$ cat src/rtl/button_direction_ctrl.sv
// -----------------------------------------------------------------------------
// button_direction_ctrl
//
// Turns four raw push buttons into single, fixed-length one-hot move pulses
// for a game core. Each button is synchronized (two flops), debounced by an
// independent mismatch counter, and then a small FSM issues exactly one pulse
// per clean single-button press. Simultaneous multi-button presses are
// discarded with a one-cycle 'rejected' pulse. A press is never repeated while
// held, and a button that was already down while the core refused moves
// (enable low) has to be released before it can fire.
//
// Parameters
//   DEBOUNCE_CYCLES : consecutive mismatching cycles before a debounced level
//                     flips (2 .. 2^20)
//   PULSE_CYCLES    : cycles a direction code is held per press (2 .. 255)
//
// Ports
//   clk        in   system clock, rising edge
//   rst        in   asynchronous, active-high reset
//   btn_up     in   raw button -> direction 0001 (top)
//   btn_down   in   raw button -> direction 0010 (bottom)
//   btn_left   in   raw button -> direction 0100 (left)
//   btn_right  in   raw button -> direction 1000 (right)
//   enable     in   synchronous; game core accepts moves (sampled in ARMED)
//   direction  out  registered one-hot move code, 0000 when idle
//   rejected   out  registered one-cycle pulse on a multi-button press
// -----------------------------------------------------------------------------
module button_direction_ctrl #(
  parameter int DEBOUNCE_CYCLES = 500000,
  parameter int PULSE_CYCLES    = 4
) (
  input  logic       clk,
  input  logic       rst,
  input  logic       btn_up,
  input  logic       btn_down,
  input  logic       btn_left,
  input  logic       btn_right,
  input  logic       enable,
  output logic [3:0] direction,
  output logic       rejected
);

  localparam int CNT_W = $clog2(DEBOUNCE_CYCLES + 1);
  localparam logic [CNT_W-1:0] CNT_LAST  = CNT_W'(DEBOUNCE_CYCLES - 1);
  localparam logic [7:0]       HOLD_LAST = 8'(PULSE_CYCLES - 1);

  // Bit order matches the direction code, so a one-hot debounced vector is
  // directly the move code.
  logic [3:0] btn_raw;
  assign btn_raw = {btn_right, btn_left, btn_down, btn_up};

  // ---------------------------------------------------------------------------
  // Two-flop synchronizers
  // ---------------------------------------------------------------------------
  logic [3:0] sync1_reg;
  logic [3:0] sync2_reg;

  always_ff @(posedge clk or posedge rst) begin
    if (rst) begin
      sync1_reg <= 4'b0000;
      sync2_reg <= 4'b0000;
    end else begin
      sync1_reg <= btn_raw;
      sync2_reg <= sync1_reg;
    end
  end

  // ---------------------------------------------------------------------------
  // Debouncers: one counter per button. The counter runs while the
  // synchronized input disagrees with the debounced level and clears as soon
  // as they agree; reaching DEBOUNCE_CYCLES consecutive disagreements flips
  // the level.
  // ---------------------------------------------------------------------------
  logic [3:0] level;

  generate
    for (genvar gi = 0; gi < 4; gi++) begin : g_debounce
      logic [CNT_W-1:0] cnt_reg;
      logic             lvl_reg;

      always_ff @(posedge clk or posedge rst) begin
        if (rst) begin
          cnt_reg <= '0;
          lvl_reg <= 1'b0;
        end else if (sync2_reg[gi] != lvl_reg) begin
          if (cnt_reg == CNT_LAST) begin
            cnt_reg <= '0;
            lvl_reg <= ~lvl_reg;
          end else begin
            cnt_reg <= cnt_reg + CNT_W'(1);
          end
        end else begin
          cnt_reg <= '0;
        end
      end

      assign level[gi] = lvl_reg;
    end
  endgenerate

  logic any_high;
  logic one_high;
  assign any_high = |level;
  // Clearing the lowest set bit leaves zero only for a single set bit.
  assign one_high = any_high && ((level & (level - 4'd1)) == 4'b0000);

  // ---------------------------------------------------------------------------
  // Pulse FSM
  // ---------------------------------------------------------------------------
  typedef enum logic [1:0] {
    ST_ARMED,
    ST_FIRE,
    ST_WAIT_RELEASE
  } state_t;

  state_t     state_reg,  state_next;
  logic [3:0] dir_reg,    dir_next;
  logic       rej_reg,    rej_next;
  logic [7:0] hold_reg,   hold_next;
  // Set when a button is down in ARMED while enable is low; such a press is
  // stale and must be released before anything can fire.
  logic       stale_reg,  stale_next;

  always_ff @(posedge clk or posedge rst) begin
    if (rst) begin
      state_reg <= ST_ARMED;
      dir_reg   <= 4'b0000;
      rej_reg   <= 1'b0;
      hold_reg  <= 8'd0;
      stale_reg <= 1'b0;
    end else begin
      state_reg <= state_next;
      dir_reg   <= dir_next;
      rej_reg   <= rej_next;
      hold_reg  <= hold_next;
      stale_reg <= stale_next;
    end
  end

  always_comb begin
    state_next = state_reg;
    dir_next   = dir_reg;
    rej_next   = 1'b0;
    hold_next  = hold_reg;
    stale_next = stale_reg;

    case (state_reg)
      ST_ARMED: begin
        dir_next  = 4'b0000;
        hold_next = 8'd0;
        if (!any_high) begin
          stale_next = 1'b0;
        end
        if (!enable) begin
          if (any_high) begin
            stale_next = 1'b1;
          end
        end else if (!stale_reg && any_high) begin
          if (one_high) begin
            state_next = ST_FIRE;
            dir_next   = level;
          end else begin
            state_next = ST_WAIT_RELEASE;
            rej_next   = 1'b1;
          end
        end
      end

      ST_FIRE: begin
        // Code is frozen here; enable and buttons are deliberately ignored.
        if (hold_reg == HOLD_LAST) begin
          state_next = ST_WAIT_RELEASE;
          dir_next   = 4'b0000;
          hold_next  = 8'd0;
        end else begin
          hold_next = hold_reg + 8'd1;
        end
      end

      ST_WAIT_RELEASE: begin
        dir_next   = 4'b0000;
        stale_next = 1'b0;
        if (!any_high) begin
          state_next = ST_ARMED;
        end
      end

      default: begin
        state_next = ST_ARMED;
        dir_next   = 4'b0000;
        hold_next  = 8'd0;
        stale_next = 1'b0;
      end
    endcase
  end

  assign direction = dir_reg;
  assign rejected  = rej_reg;

endmodule
$ cat config.mk
export PLATFORM = asap7
export DESIGN_NAME = button_direction_ctrl
export DESIGN_NICKNAME = d
export VERILOG_FILES = /design/src/rtl/button_direction_ctrl.sv
export SDC_FILE = /design/constraint.sdc
export NUM_CORES = 1
export LEC_CHECK = 0
export BUFFER_PORTS_ARGS = -buffer_cell BUFx2_ASAP7_75t_R
export CORE_MARGIN = 1
export CORE_UTILIZATION = 51
export CORNER = BC
export CTS_BUF_LIST = BUFx8_ASAP7_75t_R BUFx16f_ASAP7_75t_R
export DETAILED_ROUTE_END_ITERATION = 6
export PLACE_DENSITY = 0.75
export SLEW_MARGIN = 20
export SYNTH_ARGS = -nofsm -noshare
export SYNTH_HDL_FRONTEND = slang
export SYNTH_SLANG_ARGS = --single-unit
$ cat constraint.sdc
# times in ps, capacitances in fF
create_clock -name clk -period 340 [get_ports clk]
set_input_delay 85 -clock clk [delete_from_list [all_inputs] [get_ports clk]]
set_output_delay 85 -clock clk [all_outputs]
set_load 1 [all_outputs]
$ cat asap7_excerpts/config.mk
# Some lines of asap7/config.mk
# The design's config.mk overrides what is set with ?=.
export DONT_USE_CELLS          = *x1p*_ASAP7* *xp*_ASAP7*
export DONT_USE_CELLS          += SDF* ICG*
export PLACE_DENSITY ?= 0.60
export MIN_ROUTING_LAYER       ?= M2
export MIN_CLK_ROUTING_LAYER   ?= M4
export MAX_ROUTING_LAYER       ?= M7
$ cat asap7_excerpts/tech.lef
# Some lines of asap7/lef/asap7_tech_1x_201209.lef
LAYER M2
  TYPE ROUTING ;
  DIRECTION HORIZONTAL ;
  WIDTH 0.018 ;
  PITCH 0.045 0.036 ;
END M2
LAYER M3
  TYPE ROUTING ;
  DIRECTION VERTICAL ;
  PITCH 0.036 ;
  WIDTH 0.018 ;
END M3
LAYER M4
  TYPE ROUTING ;
  DIRECTION HORIZONTAL ;
  PITCH 0.048 ;
  WIDTH 0.024 ;
END M4
LAYER M5
  TYPE ROUTING ;
  DIRECTION VERTICAL ;
  PITCH 0.048 ;
  WIDTH 0.024 ;
END M5
LAYER M6
  TYPE ROUTING ;
  DIRECTION HORIZONTAL ;
  PITCH 0.064 ;
  WIDTH 0.032 ;
END M6
LAYER M7
  TYPE ROUTING ;
  DIRECTION VERTICAL ;
  PITCH 0.064 ;
  WIDTH 0.032 ;
  TYPE ROUTING ;
  DIRECTION VERTICAL ;
END M7
# Some lines of asap7/lef/asap7sc7p5t_28_R_1x_220121a.lef
SITE asap7sc7p5t
  CLASS CORE ;
  SIZE 0.054 BY 0.270 ;
END asap7sc7p5t
$ cat asap7_excerpts/setRC.tcl
# Some lines of asap7/setRC.tcl
# Resistance in kohm and capacitance in fF, per um of wire. Final timing uses extracted values instead.
set_layer_rc -layer M2 -resistance 4.62311E-02 -capacitance 1.84542E-01
set_layer_rc -layer M3 -resistance 3.63251E-02 -capacitance 1.53955E-01
set_layer_rc -layer M4 -resistance 2.03083E-02 -capacitance 1.89434E-01
set_layer_rc -layer M5 -resistance 1.93005E-02 -capacitance 1.71593E-01
set_layer_rc -layer M6 -resistance 1.18619E-02 -capacitance 1.76146E-01
set_layer_rc -layer M7 -resistance 1.25311E-02 -capacitance 1.47030E-01
set_wire_rc -signal -resistance 3.23151E-02 -capacitance 1.73323E-01
set_wire_rc -clock -resistance 5.13971E-02 -capacitance 1.44549E-01
$ cat asap7_excerpts/cells.lib
/* Parts of the Liberty data used for synthesis and timing (excerpt, values as in the source).
   Cells: for some kinds of gate, the type with the most total area after synthesis of the first
   run. Some cells of the worst setup path after synthesis of the first run are included. Some of
   that path's arcs have their delay table, in full. Further tables are examples, with their first
   few index points only. All files have the units and conditions of the first. Other cells,
   attributes and tables are omitted. */
/* asap7/lib/NLDM/asap7sc7p5t_SIMPLE_RVT_FF_nldm_211120.lib.gz */
library (asap7sc7p5t_SIMPLE_RVT_FF_nldm_250407) {
  delay_model : table_lookup;
  capacitive_load_unit (1,ff);
  leakage_power_unit : "1pW";
  time_unit : "1ps";
  voltage_unit : "1V";
  nom_temperature : 0;
  nom_voltage : 0.77;
  operating_conditions (FF_0.77_0) {
    process : 1;
    temperature : 0;
    voltage : 0.77;
  }
  lu_table_template (delay_template_7x7) {
    variable_1 : input_net_transition;
    variable_2 : total_output_net_capacitance;
  }
  power_lut_template (power_template_7x7) {
    variable_1 : input_transition_time;
    variable_2 : total_output_net_capacitance;
  }
  cell (AND3x1_ASAP7_75t_R) {
    area : 0.08748;
    cell_leakage_power : 64.4823;
    leakage_power () {
      value : 64.4823;
    }
    pin (Y) {
      direction : output;
      function : "(A * B * C)";
      internal_power () {
        related_pin : "C";
        rise_power (power_template_7x7) {
          index_1 ("5, 10");
          index_2 ("0.72, 1.44");
          values ( \
            "0.362125, 0.371959", \
            "0.351447, 0.361175" \
          );
        }
      }
    }
    pin (A) {
      direction : input;
      capacitance : 0.653322;
      rise_capacitance : 0.652422;
      fall_capacitance : 0.653322;
    }
    pin (B) {
      direction : input;
      capacitance : 0.612447;
      rise_capacitance : 0.612447;
      fall_capacitance : 0.601276;
    }
    pin (C) {
      direction : input;
      capacitance : 0.645417;
      rise_capacitance : 0.645417;
      fall_capacitance : 0.633478;
    }
  }
  cell (NAND2x1_ASAP7_75t_R) {
    area : 0.08748;
    cell_leakage_power : 73.0228;
    leakage_power () {
      value : 73.0228;
    }
    pin (Y) {
      direction : output;
      function : "(!A) + (!B)";
    }
    pin (A) {
      direction : input;
      capacitance : 1.07898;
      rise_capacitance : 1.07898;
      fall_capacitance : 1.04531;
    }
    pin (B) {
      direction : input;
      capacitance : 1.08055;
      rise_capacitance : 1.07894;
      fall_capacitance : 1.08055;
    }
  }
  cell (OR4x1_ASAP7_75t_R) {
    area : 0.10206;
    pin (Y) {
      direction : output;
      function : "(A) + (B) + (C) + (D)";
      timing () {
        related_pin : "C";
        timing_sense : positive_unate;
        timing_type : combinational;
        cell_fall (delay_template_7x7) {
          index_1 ("5, 10, 20, 40, 80, 160, 320");
          index_2 ("0.72, 1.44, 2.88, 5.76, 11.52, 23.04, 46.08");
          values ( \
            "25.011, 27.8934, 32.5978, 40.5182, 54.6336, 81.568, 134.871", \
            "25.9044, 28.7735, 33.4832, 41.4054, 55.5268, 82.4623, 135.765", \
            "27.6714, 30.5369, 35.2469, 43.1719, 57.2928, 84.2386, 137.544", \
            "30.6466, 33.6204, 38.3894, 46.3987, 60.5524, 87.5018, 140.802", \
            "35.292, 38.3431, 43.2666, 51.441, 65.8672, 92.9728, 146.29", \
            "43.4682, 46.7068, 51.8352, 60.2463, 74.8031, 102.075, 155.58", \
            "58.0273, 61.5575, 67.1063, 75.9418, 90.8791, 118.162, 171.656" \
          );
        }
      }
    }
    pin (A) {
      direction : input;
      capacitance : 0.65693;
      rise_capacitance : 0.65693;
      fall_capacitance : 0.65538;
    }
    pin (B) {
      direction : input;
      capacitance : 0.613645;
      rise_capacitance : 0.602144;
      fall_capacitance : 0.613645;
    }
    pin (C) {
      direction : input;
      capacitance : 0.612334;
      rise_capacitance : 0.599666;
      fall_capacitance : 0.612334;
    }
    pin (D) {
      direction : input;
      capacitance : 0.630443;
      rise_capacitance : 0.61667;
      fall_capacitance : 0.630443;
    }
  }
}
/* asap7/lib/NLDM/asap7sc7p5t_SEQ_RVT_FF_nldm_220123.lib */
library (asap7sc7p5t_SEQ_RVT_FF_nldm_220123) {
  lu_table_template (delay_template_7x7) {
    variable_1 : input_net_transition;
    variable_2 : total_output_net_capacitance;
  }
  power_lut_template (passive_power_template_7x1) {
    variable_1 : input_transition_time;
  }
  cell (DFFASRHQNx1_ASAP7_75t_R) {
    area : 0.37908;
    leakage_power () {
      value : 190.671;
    }
    pin (QN) {
      direction : output;
      function : "IQN";
      timing () {
        related_pin : "CLK";
        timing_sense : non_unate;
        timing_type : rising_edge;
        cell_fall (delay_template_7x7) {
          index_1 ("5, 10, 20, 40, 80, 160, 320");
          index_2 ("0.72, 1.44, 2.88, 5.76, 11.52, 23.04, 46.08");
          values ( \
            "36.5224, 40.4407, 46.7566, 56.3899, 71.9257, 99.6584, 153.253", \
            "38.0546, 41.9779, 48.2945, 57.9249, 73.4601, 101.169, 154.744", \
            "40.8568, 44.7739, 51.0991, 60.73, 76.2625, 103.966, 157.508", \
            "45.0069, 48.9207, 55.2367, 64.8754, 80.4174, 108.155, 161.747", \
            "50.5199, 54.4289, 60.7485, 70.3828, 85.9414, 113.695, 167.257", \
            "57.7569, 61.6462, 67.9493, 77.5765, 93.1119, 120.851, 174.49", \
            "66.8251, 70.6945, 76.9778, 86.5942, 102.135, 129.85, 183.41" \
          );
        }
      }
    }
    pin (CLK) {
      direction : input;
      capacitance : 0.503152;
      rise_capacitance : 0.503152;
      fall_capacitance : 0.502958;
      internal_power () {
        when : "(!D * !RESETN * !SETN * !QN)";
        rise_power (passive_power_template_7x1) {
          index_1 ("5, 10");
          values ( \
            "0.3345, 0.32966" \
          );
        }
      }
    }
    pin (D) {
      direction : input;
      capacitance : 0.623429;
      rise_capacitance : 0.623429;
      fall_capacitance : 0.620511;
    }
    pin (RESETN) {
      direction : input;
      capacitance : 0.802909;
      rise_capacitance : 0.802909;
      fall_capacitance : 0.800303;
    }
    pin (SETN) {
      direction : input;
      capacitance : 1.16446;
      rise_capacitance : 1.16211;
      fall_capacitance : 1.16446;
    }
    ff (IQN,IQNN) {
      clear : "!SETN";
      clocked_on : "CLK";
      next_state : "!D";
      preset : "!RESETN";
    }
  }
}
The excerpt's cells in the synthesized netlist of the first run:

Instances and area
* DFFASRHQNx1: number 104, total area 39.424 um2
* AND3x1: number 54, total area 4.724 um2
* NAND2x1: number 48, total area 4.199 um2
* OR4x1: number 17, total area 1.735 um2
* types not in the excerpt (29): number 241, total area 23.518 um2
* all cells: number 464, total area 73.600 um2

Slew, load and delay along the worst setup path after synthesis of the first run:

No wires, ideal clock.

* path kind: register -> register
* clock arrival at the launching flip-flop: 0.0 ps

Arcs
* DFFASRHQNx1: pins CLK->QN, transitions rise->fall, slew at the input 0.0 ps, load 3.99 fF, arc delay 48.9 ps
* OR5x1: pins A->Y, transitions fall->fall, slew at the input 32.1 ps, load 4.25 fF, arc delay 43.8 ps
* OR4x1: pins C->Y, transitions fall->fall, slew at the input 29.3 ps, load 0.69 fF, arc delay 28.9 ps
* BUFx3: pins A->Y, transitions fall->fall, slew at the input 10.1 ps, load 6.97 fF, arc delay 19.1 ps
* OR3x2: pins B->Y, transitions fall->fall, slew at the input 14.7 ps, load 5.05 fF, arc delay 32.5 ps
* XOR2x2: pins B->Y, transitions fall->rise, slew at the input 19.5 ps, load 0.58 fF, arc delay 26.6 ps
* AND2x2: pins B->Y, transitions rise->rise, slew at the input 6.8 ps, load 0.62 fF, arc delay 13.6 ps

* arrival: 213.6 ps
* data required time: 325.3 ps
* setup slack: 111.8 ps

==> metrics.md, run 1 <==
| Metric | Value |
|---|---|
| Core area | 142 µm² |
| # rows | 44 |
| Layout area overhead | 12.3% |
| Critical-path top delay cell | DFFASRHQNx1 |
| TritonCTS buffer count | 9 |
| Max-capacitance violation count | 0 |
| Worst Path Max Fanout | 10 |
| Syn Std Cell Area | 73.6 µm² |
| Worst path arrival time | 280 ps |
| CTS Sinks | 104 |
| Crit path buf inv count | 0 |
| TritonCTS clock tree | done |
| Synth Instances | 464 |
| Share of cells above drive strength 1 | 19.6% |
| Kind of critical path | reg -> reg |
| Leakage | 36.2 nW |
| Final hold vios | 0 |
| Hpwl dp | 758 µm |
| Final wirelength | 1070 µm |
| Clock root buffer | BUFx8 |
| Yosys reg bits | 104 |
| Fin crit share | 73.9% |
| Top_reg_cell synth | DFFASRHQNx1 |
| Top cells by area, synth | DFFASRHQNx1 (54%), AND3x1 (6.4%), NAND2x1 (5.7%), XOR2x2 (4.4%), OAI21x1 (4.0%) |
| RR Startpoint | g_debounce[2].cnt_reg[0] |
| Placed Instances | 653 |
| Setup violators final | 0 |
| WL/cell | 1.60 µm |
| Crit path cell chain | OR5x1 -> OR4x1 -> OR3x2 -> XOR2x2 -> AND2x2 |
| Reg-to-Reg End | g_debounce[2].cnt_reg[16] |
| Status | complete, no violations |
| Final #Nets | 583 |
| Io pins | 12 |
| Avg Synthesized Cell Area | 0.159 µm² |
| Clk pin slew, worst setup/hold paths | 15 ps |
| Flop2flop setup slack | 89 ps |
| Remaining Overflow, GRT | 0 |
| Area leader, netlist | DFFASRHQNx1 |
| CTS resizes | 0 |
| Chip height | 14.0 µm |
| First-pass GRT wire length | 1840 µm |
| Worst setup margin | 88.9 ps |
| GR Layer Usage M2 | 16.2% |
| Final min period | 251 ps |
| Commonest non-fill, non-tap cells in the layout | DFFASRHQNx1 (104), TIEHIx1 (104), AND3x1 (54), NAND2x1 (48), INVx1 (36) |
| Placer Congestion | 0.532 |
| Register area | 39.4 µm² |
| Pin count of the biggest net entering global routing | 37 |
| HP Class | reg -> reg |
| Vias in the first global route | 4094 |
| DR pass1 iterations | 4 |
| FILL cells | 720 |
| Post-synthesis sequential area ratio | 53.6% |
| Fraction of registers with async set/reset | 100% |
| Worst rel slew slack | 65.5% |
| GRT Util Overall | 7.12% |
| DR iter-0 viols | 71 |
| Effective utilization at floorplan | 51.9% |
| Htree depth | 3 |
| Fmax achieved | 3980 MHz |
| Final TNS setup | 0 ps |
| Pwr Density | 7500 mW/mm² |
| Path depth of the worst reg2reg path | 5 |
| Slew Limit Fails | 0 |
| Worst hold stages | 1 |
| Die W | 14.0 µm |
| Final Util | 58.3% |
| Area share of the leading cell type in the synthesized netlist | 53.6% |
| # Post-CTS Setup Buffers | 0 |
| Ant. Diodes | 0 |
| Fin Hold WS | 30.0 ps |
| M4 Use GR | 1.63% |
| Die area | 196 µm² |
| Required time of the critical path | 369 ps |
| Multi-input logic area | 31.3 µm² |
| RSZ-0062 raised after global routing | no |
| Max FFs per register | 76 |
| Hold EP | sync2_reg[1] |
| Yosys Warn Count | 1 |
| Crit path max-delay family | simple AND/OR/NAND/NOR gates |
| CP max stage delay | 55 ps |
| Post-synth cell types | 33 |
| Remaining antenna violation count | 0 |
| Dpl ws | 93.3 ps |
| Port Buffers | 11 |
| Busiest layer in global routing | M2 |
| CP endpoint kind | register |
| Worst Skew | 3.14 ps |
| Post-route insts no fill | 669 |
| DRC | 0 |
| Grt M3 use | 14.3% |
| Hold Buf Count CTS | 0 |
| CTS Buffer Depth | 2 |
| Worst-Margin Slew | 111 ps |
| Max IR drop VDD | 0.00271 V |
| Via count | 4471 |
| DR vias/cell | 6.68 |
| Startpoint type of the worst setup path | register |
| Worst-Skew Late Latency | 43 ps |
| Hold Startpoint | sync1_reg[1] |
[synthesized netlist by cell type, types with 3 or more instances]
master,count
NOR2x1,7
AND3x1,54
XNOR2x2,3
DFFASRHQNx1,104
XOR2x2,20
AOI21x1,3
OR3x1,33
OR3x2,3
OA21x2,8
AND2x2,25
AND4x1,11
AO32x1,7
OR5x1,8
OR2x2,13
INVx1,36
AO21x1,5
OAI21x1,25
BUFx2,11
OA211x2,4
OR4x1,17
OR2x4,3
NAND2x1,48
[where the power goes]
part           total (mW)  leakage (nW)  internal [mW]  switching (mW)
sequential          0.278          10.6          0.271         0.00697
clock               0.298          1.79          0.132           0.165
combinational      0.0445          23.8         0.0140          0.0305
total               0.620          36.2          0.417           0.203
[worst register-to-register path, stage delays in order (launching register included)]
cell	delay, ps
DFFASRHQNx1	55
OR5x1	54
OR4x1	52
OR3x2	37
XOR2x2	26
AND2x2	14
[kinds of logic after synthesis]
logic type / synth area share, %
AO/OA/AOI/OAI: 9.05
XOR/XNOR: 5.01
adder cells (fa/ha/maj): 0.178
buffers and inverters: 3.86
flip-flops: 53.6
other: 0.0594
AND/OR/NAND/NOR: 28.3
[per-stage QoR]
stage               instance area, µm²  power [mW]
global placement                  80.5       0.329
CTS                               82.7       0.625
global route                      82.7       0.641
floorplan                         78.1       0.323
finish                            82.7       0.620
detailed placement                80.5       0.329
[how the worst max path moves through the flow]
stage / from / to / slack (ps) / cells after the start
global placement: g_debounce[2].cnt_reg[0] / g_debounce[2].cnt_reg[16] / 96 / 5
finish: g_debounce[2].cnt_reg[0] / g_debounce[2].cnt_reg[16] / 89 / 5
floorplan: rst / direction[0] / 64 / 1
global route: g_debounce[2].cnt_reg[0] / g_debounce[2].cnt_reg[16] / 83 / 5
detailed placement: g_debounce[2].cnt_reg[0] / g_debounce[2].cnt_reg[16] / 93 / 5
CTS: g_debounce[2].cnt_reg[0] / g_debounce[2].cnt_reg[16] / 90 / 5
[metal layers]
metal / routed length (µm) / up-vias
M4: 71 / 21
M2: 418 / 2543
M5: 27 / 0
M1: - / 1720
M3: 554 / 187
M7: 0 / -
M6: 0 / 0
[layout make-up]
| cell class | instances | share of cell area, % |
|---|---|---|
| clock inverter | 7 | 0.705 |
| inverter | 36 | 1.92 |
| multi-input combinational | 308 | 37.8 |
| tie | 104 | 5.50 |
| tap | 88 | 3.10 |
| timing repair buffer | 13 | 1.32 |
| sequential | 104 | 47.7 |
| clock buffer | 9 | 1.90 |
(Power assumes the default switching activity.)
==> inputs of run 2 (changes only) <==
clock period = 250 ps   (was 340 ps; I/O delays follow)
==> run 2 against run 1 <==
Effect of this change:
- wire length grew 2.3%
- global-route usage up 0.13 points
- highest routed layer unchanged
- largest power group unchanged
- maximum frequency increased by 11%
- first-iteration DRC count is 61% higher
- design area grew 1.3%
- critical path depth unchanged
- sequential power up 36%
- critical endpoint unchanged
- utilization rose by 0.78 points
==> metrics.md, run 2 (same netlist as run 1, synthesis figures left out) <==
| Metric | Value |
|---|---|
| CP endpoint kind | register |
| WL/cell | 1.62 µm (+0.82%) |
| Hold EP | sync1_reg[2] |
| Routed wl M3 | 569 µm (+2.7%) |
| CTS resizes | 0 (unchanged) |
| Ant. Diodes | 0 (unchanged) |
| Die area | 196 µm² (unchanged) |
| FILL cells | 719 (-0.14%) |
| Chip height | 14.0 µm (unchanged) |
| Leakage | 37.7 nW (+4.3%) |
| Worst hold stages | 1 (unchanged) |
| Dpl ws | 26.3 ps (-66.9 ps) |
| Flop2flop setup slack | 24 ps (-65 ps) |
| Hold Buf Count CTS | 0 (unchanged) |
| CP max stage delay | 52 ps (-3 ps) |
| Post-route cell area | 83.8 µm² (+1.3%) |
| Pin count of the biggest net entering global routing | 34 (-8.1%) |
| Crit path cell chain | OR5x1 -> OR4x1 -> OR3x2 -> XOR2x2 -> AND2x2 |
| First-pass GRT wire length | 1870 µm (+1.7%) |
| Hold Startpoint | btn_left |
| Setup violators final | 0 (unchanged) |
| Status | complete, no violations |
| Via count | 4614 (+3.2%) |
| Total power | 0.866 mW (+40%) |
| Htree depth | 3 (unchanged) |
| Required time of the critical path | 279 ps (-90 ps) |
| Layout area overhead | 13.8% |
| Worst Path Max Fanout | 10 (unchanged) |
| Kind of critical path | reg -> reg |
| Final hold vios | 0 (unchanged) |
| Highest metal used | M5 |
| Core area | 142 µm² (unchanged) |
| TritonCTS clock tree | done |
| WL M2 | 419 µm (+0.24%) |
| Worst setup margin | 23.5 ps (-65.3 ps) |
| CTS Sinks | 104 (unchanged) |
| Max-capacitance violation count | 0 (unchanged) |
| HP Class | in -> reg |
| Io pins | 12 (unchanged) |
| # rows | 44 (unchanged) |
| Share of cells above drive strength 1 | 21.0% (+1.4 points) |
| Remaining Overflow, GRT | 0 (unchanged) |
| Crit path max-delay family | simple AND/OR/NAND/NOR gates |
| Hpwl dp | 804 µm (+6.0%) |
| Startpoint type of the worst setup path | register |
| Reg-to-Reg End | g_debounce[2].cnt_reg[16] |
| Path depth of the worst reg2reg path | 5 (unchanged) |
| RR Startpoint | g_debounce[2].cnt_reg[1] |
| Worst Skew | 4.37 ps (+1.22 ps) |
| Clk pin slew, worst setup/hold paths | 15 ps (about the same) |
| Fmax achieved | 4420 MHz (+11%) |
| Remaining antenna violation count | 0 (unchanged) |
| Final min period | 226 ps (-24.7 ps) |
| Slew Limit Fails | 0 (unchanged) |
| Placed Area | 81.5 µm² (+1.2%) |
| DR vias/cell | 6.80 (+1.7%) |
| CTS Buffer Depth | 2 (unchanged) |
| Critical-path top delay cell | DFFASRHQNx1 |
| Final wirelength | 1100 µm (+2.3%) |
| Worst path arrival time | 256 ps (-24 ps) |
| WL M4 | 83 µm (+17%) |
| Fin crit share | 90.6% (+17 points) |
| Pwr Density | 10300 mW/mm² (+38%) |
| Worst-Margin Slew | 106 ps (-4.17 ps) |
| DR pass1 iterations | 4 (unchanged) |
| Vias in the first global route | 4200 (+2.6%) |
| Worst-Skew Late Latency | 44 ps (about the same) |
| Worst rel slew slack | 66.8% (+1.3 points) |
| Max FFs per register | 76 (unchanged) |
| Port Buffers | 11 (unchanged) |
| DR iter-0 viols | 114 (+61%) |
| # Post-CTS Setup Buffers | 0 (unchanged) |
| Final Util | 59.1% (+0.78 points) |
| Commonest non-fill, non-tap cells in the layout | DFFASRHQNx1 (104), TIEHIx1 (104), AND3x1 (54), NAND2x1 (48), INVx1 (36) |
| Crit path buf inv count | 0 (unchanged) |
| Final #Nets | 594 (+1.9%) |
| GRT Util Overall | 7.25% (+0.13 points) |
| DRC | 0 (unchanged) |
| RSZ-0062 raised after global routing | no |
| TritonCTS buffer count | 9 (unchanged) |
| Placer Congestion | 0.566 (+6.4%) |
| Die W | 14.0 µm (unchanged) |
| Max IR drop VDD | 0.00326 V (+20%) |
| Final TNS setup | 0 ps (unchanged) |
| Effective utilization at floorplan | 51.9% (unchanged) |
| Clock root buffer | BUFx8 |
run 2: changes by cell type in the layout (fill, tap and decap cells not counted):
cell,previous run,this run
BUFx3,0,11
BUFx8,9,12
INVx5,2,0
INVx4,3,1
run 2: area by class of cell:
type / count / area (µm²) / share of cell area, %
flip-flops and latches: 104 / 39.4 / 47.1
multi-input cells: 308 / 31.3 / 37.3
tie cells: 104 / 4.55 / 5.43
well taps: 88 / 2.57 / 3.06
clock buffers: 12 / 2.10 / 2.51
repair buffers: 24 / 2.06 / 2.45
inverters: 36 / 1.59 / 1.90
clock inverters: 3 / 0.204 / 0.244
run 2: metrics by stage:
| step | hold WS (ps) | instances |
|---|---|---|
| 3_3_place_gp | 31.2 | 664 |
| 2_1_floorplan | 30.8 | 567 |
| 5_1_grt | 16.4 | 679 |
| 6_report | 17.9 | 679 |
| 4_1_cts | 16.8 | 679 |
| 3_5_place_dp | 31.1 | 664 |
run 2: power breakdown:
| group | switching, mW | internal, mW | leakage [nW] |
|---|---|---|---|
| sequential | 0.00849 | 0.369 | 10.6 |
| clock | 0.203 | 0.222 | 1.96 |
| combinational | 0.0432 | 0.0208 | 25.2 |
| total | 0.255 | 0.612 | 37.7 |
run 2: worst register-to-register path: cells and delay by family, from the launching register on:
| kind | cells | stage delay [ps] |
|---|---|---|
| AND/OR/NAND/NOR | 4 | 135 |
| XOR/XNOR | 1 | 26 |
| flip-flops | 1 | 52 |
run 2: routing by layer:
layer | up-vias | global-route usage [%]
M1 | 1741 | -
M2 | 2639 | 16.6
M3 | 210 | 14.7
M4 | 24 | 1.71
M5 | 0 | 2.63
M6 | 0 | 0
M7 | - | 0
run 2: worst max path at each step:
stage,endpoint,cells past startpoint,startpoint
after CTS,g_debounce[2].cnt_reg[16],5,g_debounce[2].cnt_reg[1]
after detailed placement,g_debounce[2].cnt_reg[16],5,g_debounce[2].cnt_reg[1]
after global placement,g_debounce[2].cnt_reg[16],5,g_debounce[2].cnt_reg[1]
after floorplan,g_debounce[1].cnt_reg[16],6,g_debounce[1].cnt_reg[0]
after global routing,g_debounce[2].cnt_reg[16],5,g_debounce[2].cnt_reg[1]
final,g_debounce[2].cnt_reg[16],5,g_debounce[2].cnt_reg[1]
==> inputs of run 3 (changes only) <==
CORE_MARGIN = 3   (was 1)
==> run 3 against run 2 <==
Effect of this change:
- final cell count unchanged
- total power decreased by 0.44%
- critical path type unchanged
- die area increased by 65%
- worst hold slack got worse by 1.3 ps
- register-to-register slack about the same
- clock-buffer cell count decreased by 2
==> metrics.md, run 3 (same netlist as run 1, synthesis figures left out) <==
| Metric | Value |
|---|---|
| Status | complete, no violations |
| Crit path max-delay family | simple AND/OR/NAND/NOR gates |
| Die area | 324 µm² (+65%) |
| Worst path arrival time | 256 ps (about the same) |
| RSZ-0062 raised after global routing | no |
| Fin crit share | 90.9% (+0.34 points) |
| Pwr Density | 10300 mW/mm² (-0.49%) |
| First-pass GRT wire length | 1950 µm (+4.3%) |
| Worst Skew | 3.02 ps (-1.35 ps) |
| # Post-CTS Setup Buffers | 0 (unchanged) |
| Remaining antenna violation count | 0 (unchanged) |
| Vias in the first global route | 4326 (+3.0%) |
| CP max stage delay | 53 ps (about the same) |
| Worst Path Max Fanout | 6 (-4) |
| DRC | 0 (unchanged) |
| Pin count of the biggest net entering global routing | 28 (-18%) |
| Cell mode on critical path | OR4x1 |
| Chip height | 18.0 µm (+29%) |
| DR vias/cell | 6.84 (+0.65%) |
| Slew Limit Fails | 0 (unchanged) |
| Via count | 4644 (+0.65%) |
| Leakage | 37.8 nW (+0.23%) |
| Hpwl dp | 823 µm (+2.4%) |
| DR iter-0 viols | 105 (-7.9%) |
| DR pass1 iterations | 4 (unchanged) |
| Startpoint type of the worst setup path | register |
| Final min period | 227 ps (+0.849 ps) |
| Io pins | 12 (unchanged) |
| Final TNS setup | 0 ps (unchanged) |
| Clock root buffer | BUFx8 |
| Remaining Overflow, GRT | 0 (unchanged) |
| Share of cells above drive strength 1 | 21.4% (+0.44 points) |
| FILL cells | 717 (-0.28%) |
| Register area | 39.4 µm² (unchanged) |
| Clk pin slew, worst setup/hold paths | 16 ps (about the same) |
| WL M4 | 94 µm (+13%) |
| Multi-input logic area | 31.3 µm² (unchanged) |
| CTS Buffer Depth | 2 (unchanged) |
| CP endpoint kind | register |
| TritonCTS buffer count | 9 (unchanged) |
| Kind of critical path | reg -> reg |
| Die W | 18.0 µm (+29%) |
| Highest metal used | M5 |
| Routed wl M3 | 593 µm (+4.2%) |
| Max FFs per register | 76 (unchanged) |
| Crit path buf inv count | 1 (+1) |
| TritonCTS clock tree | done |
| Final #Nets | 595 (+0.17%) |
| Worst-Margin Slew | 81.2 ps (-25.1 ps) |
| Htree depth | 3 (unchanged) |
| GRT Util Overall | 4.42% (-2.8 points) |
| Ant. Diodes | 0 (unchanged) |
| Placer Congestion | 0.552 (-2.5%) |
| Fmax achieved | 4400 MHz (-0.37%) |
| # rows | 43 (-2.3%) |
| Commonest non-fill, non-tap cells in the layout | DFFASRHQNx1 (104), TIEHIx1 (104), AND3x1 (54), NAND2x1 (48), INVx1 (35) |
| Setup violators final | 0 (unchanged) |
| WL/cell | 1.68 µm (+4.0%) |
| Placed Area | 81.6 µm² (+0.11%) |
| Max IR drop VDD | 0.00497 V (+53%) |
| Post-route cell area | 83.8 µm² (about the same) |
| Layout area overhead | 13.9% (about the same) |
| Worst rel slew slack | 74.6% (+7.8 points) |
| Core area | 139 µm² (-1.8%) |
| HP Class | in -> reg |
| Final hold vios | 0 (unchanged) |
| WL M2 | 426 µm (+1.7%) |
| Crit path cell chain | OR5x1 -> OR4x1 -> BUFx3 -> OR4x1 -> NAND2x1 -> AND3x1 |
| Worst-Skew Late Latency | 43 ps (about the same) |
| Required time of the critical path | 278 ps (about the same) |
| Hold Buf Count CTS | 0 (unchanged) |
| Final wirelength | 1140 µm (+4.0%) |
| Port Buffers | 11 (unchanged) |
| Effective utilization at floorplan | 52.9% (+0.97 points) |
| Max-capacitance violation count | 0 (unchanged) |
| CTS Sinks | 104 (unchanged) |
| CTS resizes | 0 (unchanged) |
| Critical-path top delay cell | DFFASRHQNx1 |
[run 3: changes by cell type in the layout (fill, tap and decap cells not counted)]
cell / previous run / this run
BUFx6f: 2 / 3
INVx5: 0 / 3
INVx2: 1 / 2
BUFx8: 12 / 10
INVx1: 36 / 35
INVx4: 1 / 0
INVx3: 1 / 2
[run 3: routing by layer]
| metal | up-vias | GRT usage [%] |
|---|---|---|
| M7 | - | 0 |
| M6 | 0 | 0 |
| M5 | 0 | 1.51 |
| M4 | 23 | 1.27 |
| M3 | 237 | 9.01 |
| M2 | 2640 | 9.70 |
| M1 | 1744 | - |
[run 3: final timing paths]
path | startpoint | end | slack, ps | cells after the start
max in group asynchronous | rst | g_debounce[1].cnt_reg[9] | 155 | 3
setup reg to reg | g_debounce[1].cnt_reg[1] | g_debounce[1].cnt_reg[13] | 23 | 6
setup / recovery | g_debounce[1].cnt_reg[1] | g_debounce[1].cnt_reg[13] | 23 | 6
min in group asynchronous | rst | g_debounce[2].cnt_reg[11] | 33 | 2
hold reg to reg | sync1_reg[3] | sync2_reg[3] | 32 | 1
hold / removal | btn_left | sync1_reg[2] | 17 | 1
[run 3: report_power, final]
part	total, mW	switching (mW)	internal [mW]
Sequential	0.377	0.00828	0.368
Clock	0.420	0.224	0.196
Combinational	0.0654	0.0438	0.0216
[run 3: area by class of cell]
type	count	share of cell area [%]
clock buffers	10	2.09
clock inverters	6	0.609
inverters	36	1.90
multi-input cells	308	37.3
flip-flops and latches	104	47.0
well taps	86	2.99
tie cells	104	5.43
repair buffers	25	2.63
[run 3: stage by stage]
step | instances | hold WS [ps] | power [mW] | worst slack, ps | util [%]
5_1_grt | 679 | 14.4 | 0.889 | 17.4 | 60.2
4_1_cts | 679 | 16.0 | 0.868 | 23.8 | 60.2
6_report | 679 | 16.6 | 0.862 | 22.7 | 60.2
2_1_floorplan | 567 | 30.8 | 0.439 | 21.8 | -
3_5_place_dp | 663 | 31.3 | 0.451 | 25.9 | 58.6
3_3_place_gp | 663 | 31.4 | 0.450 | 29.8 | 58.6
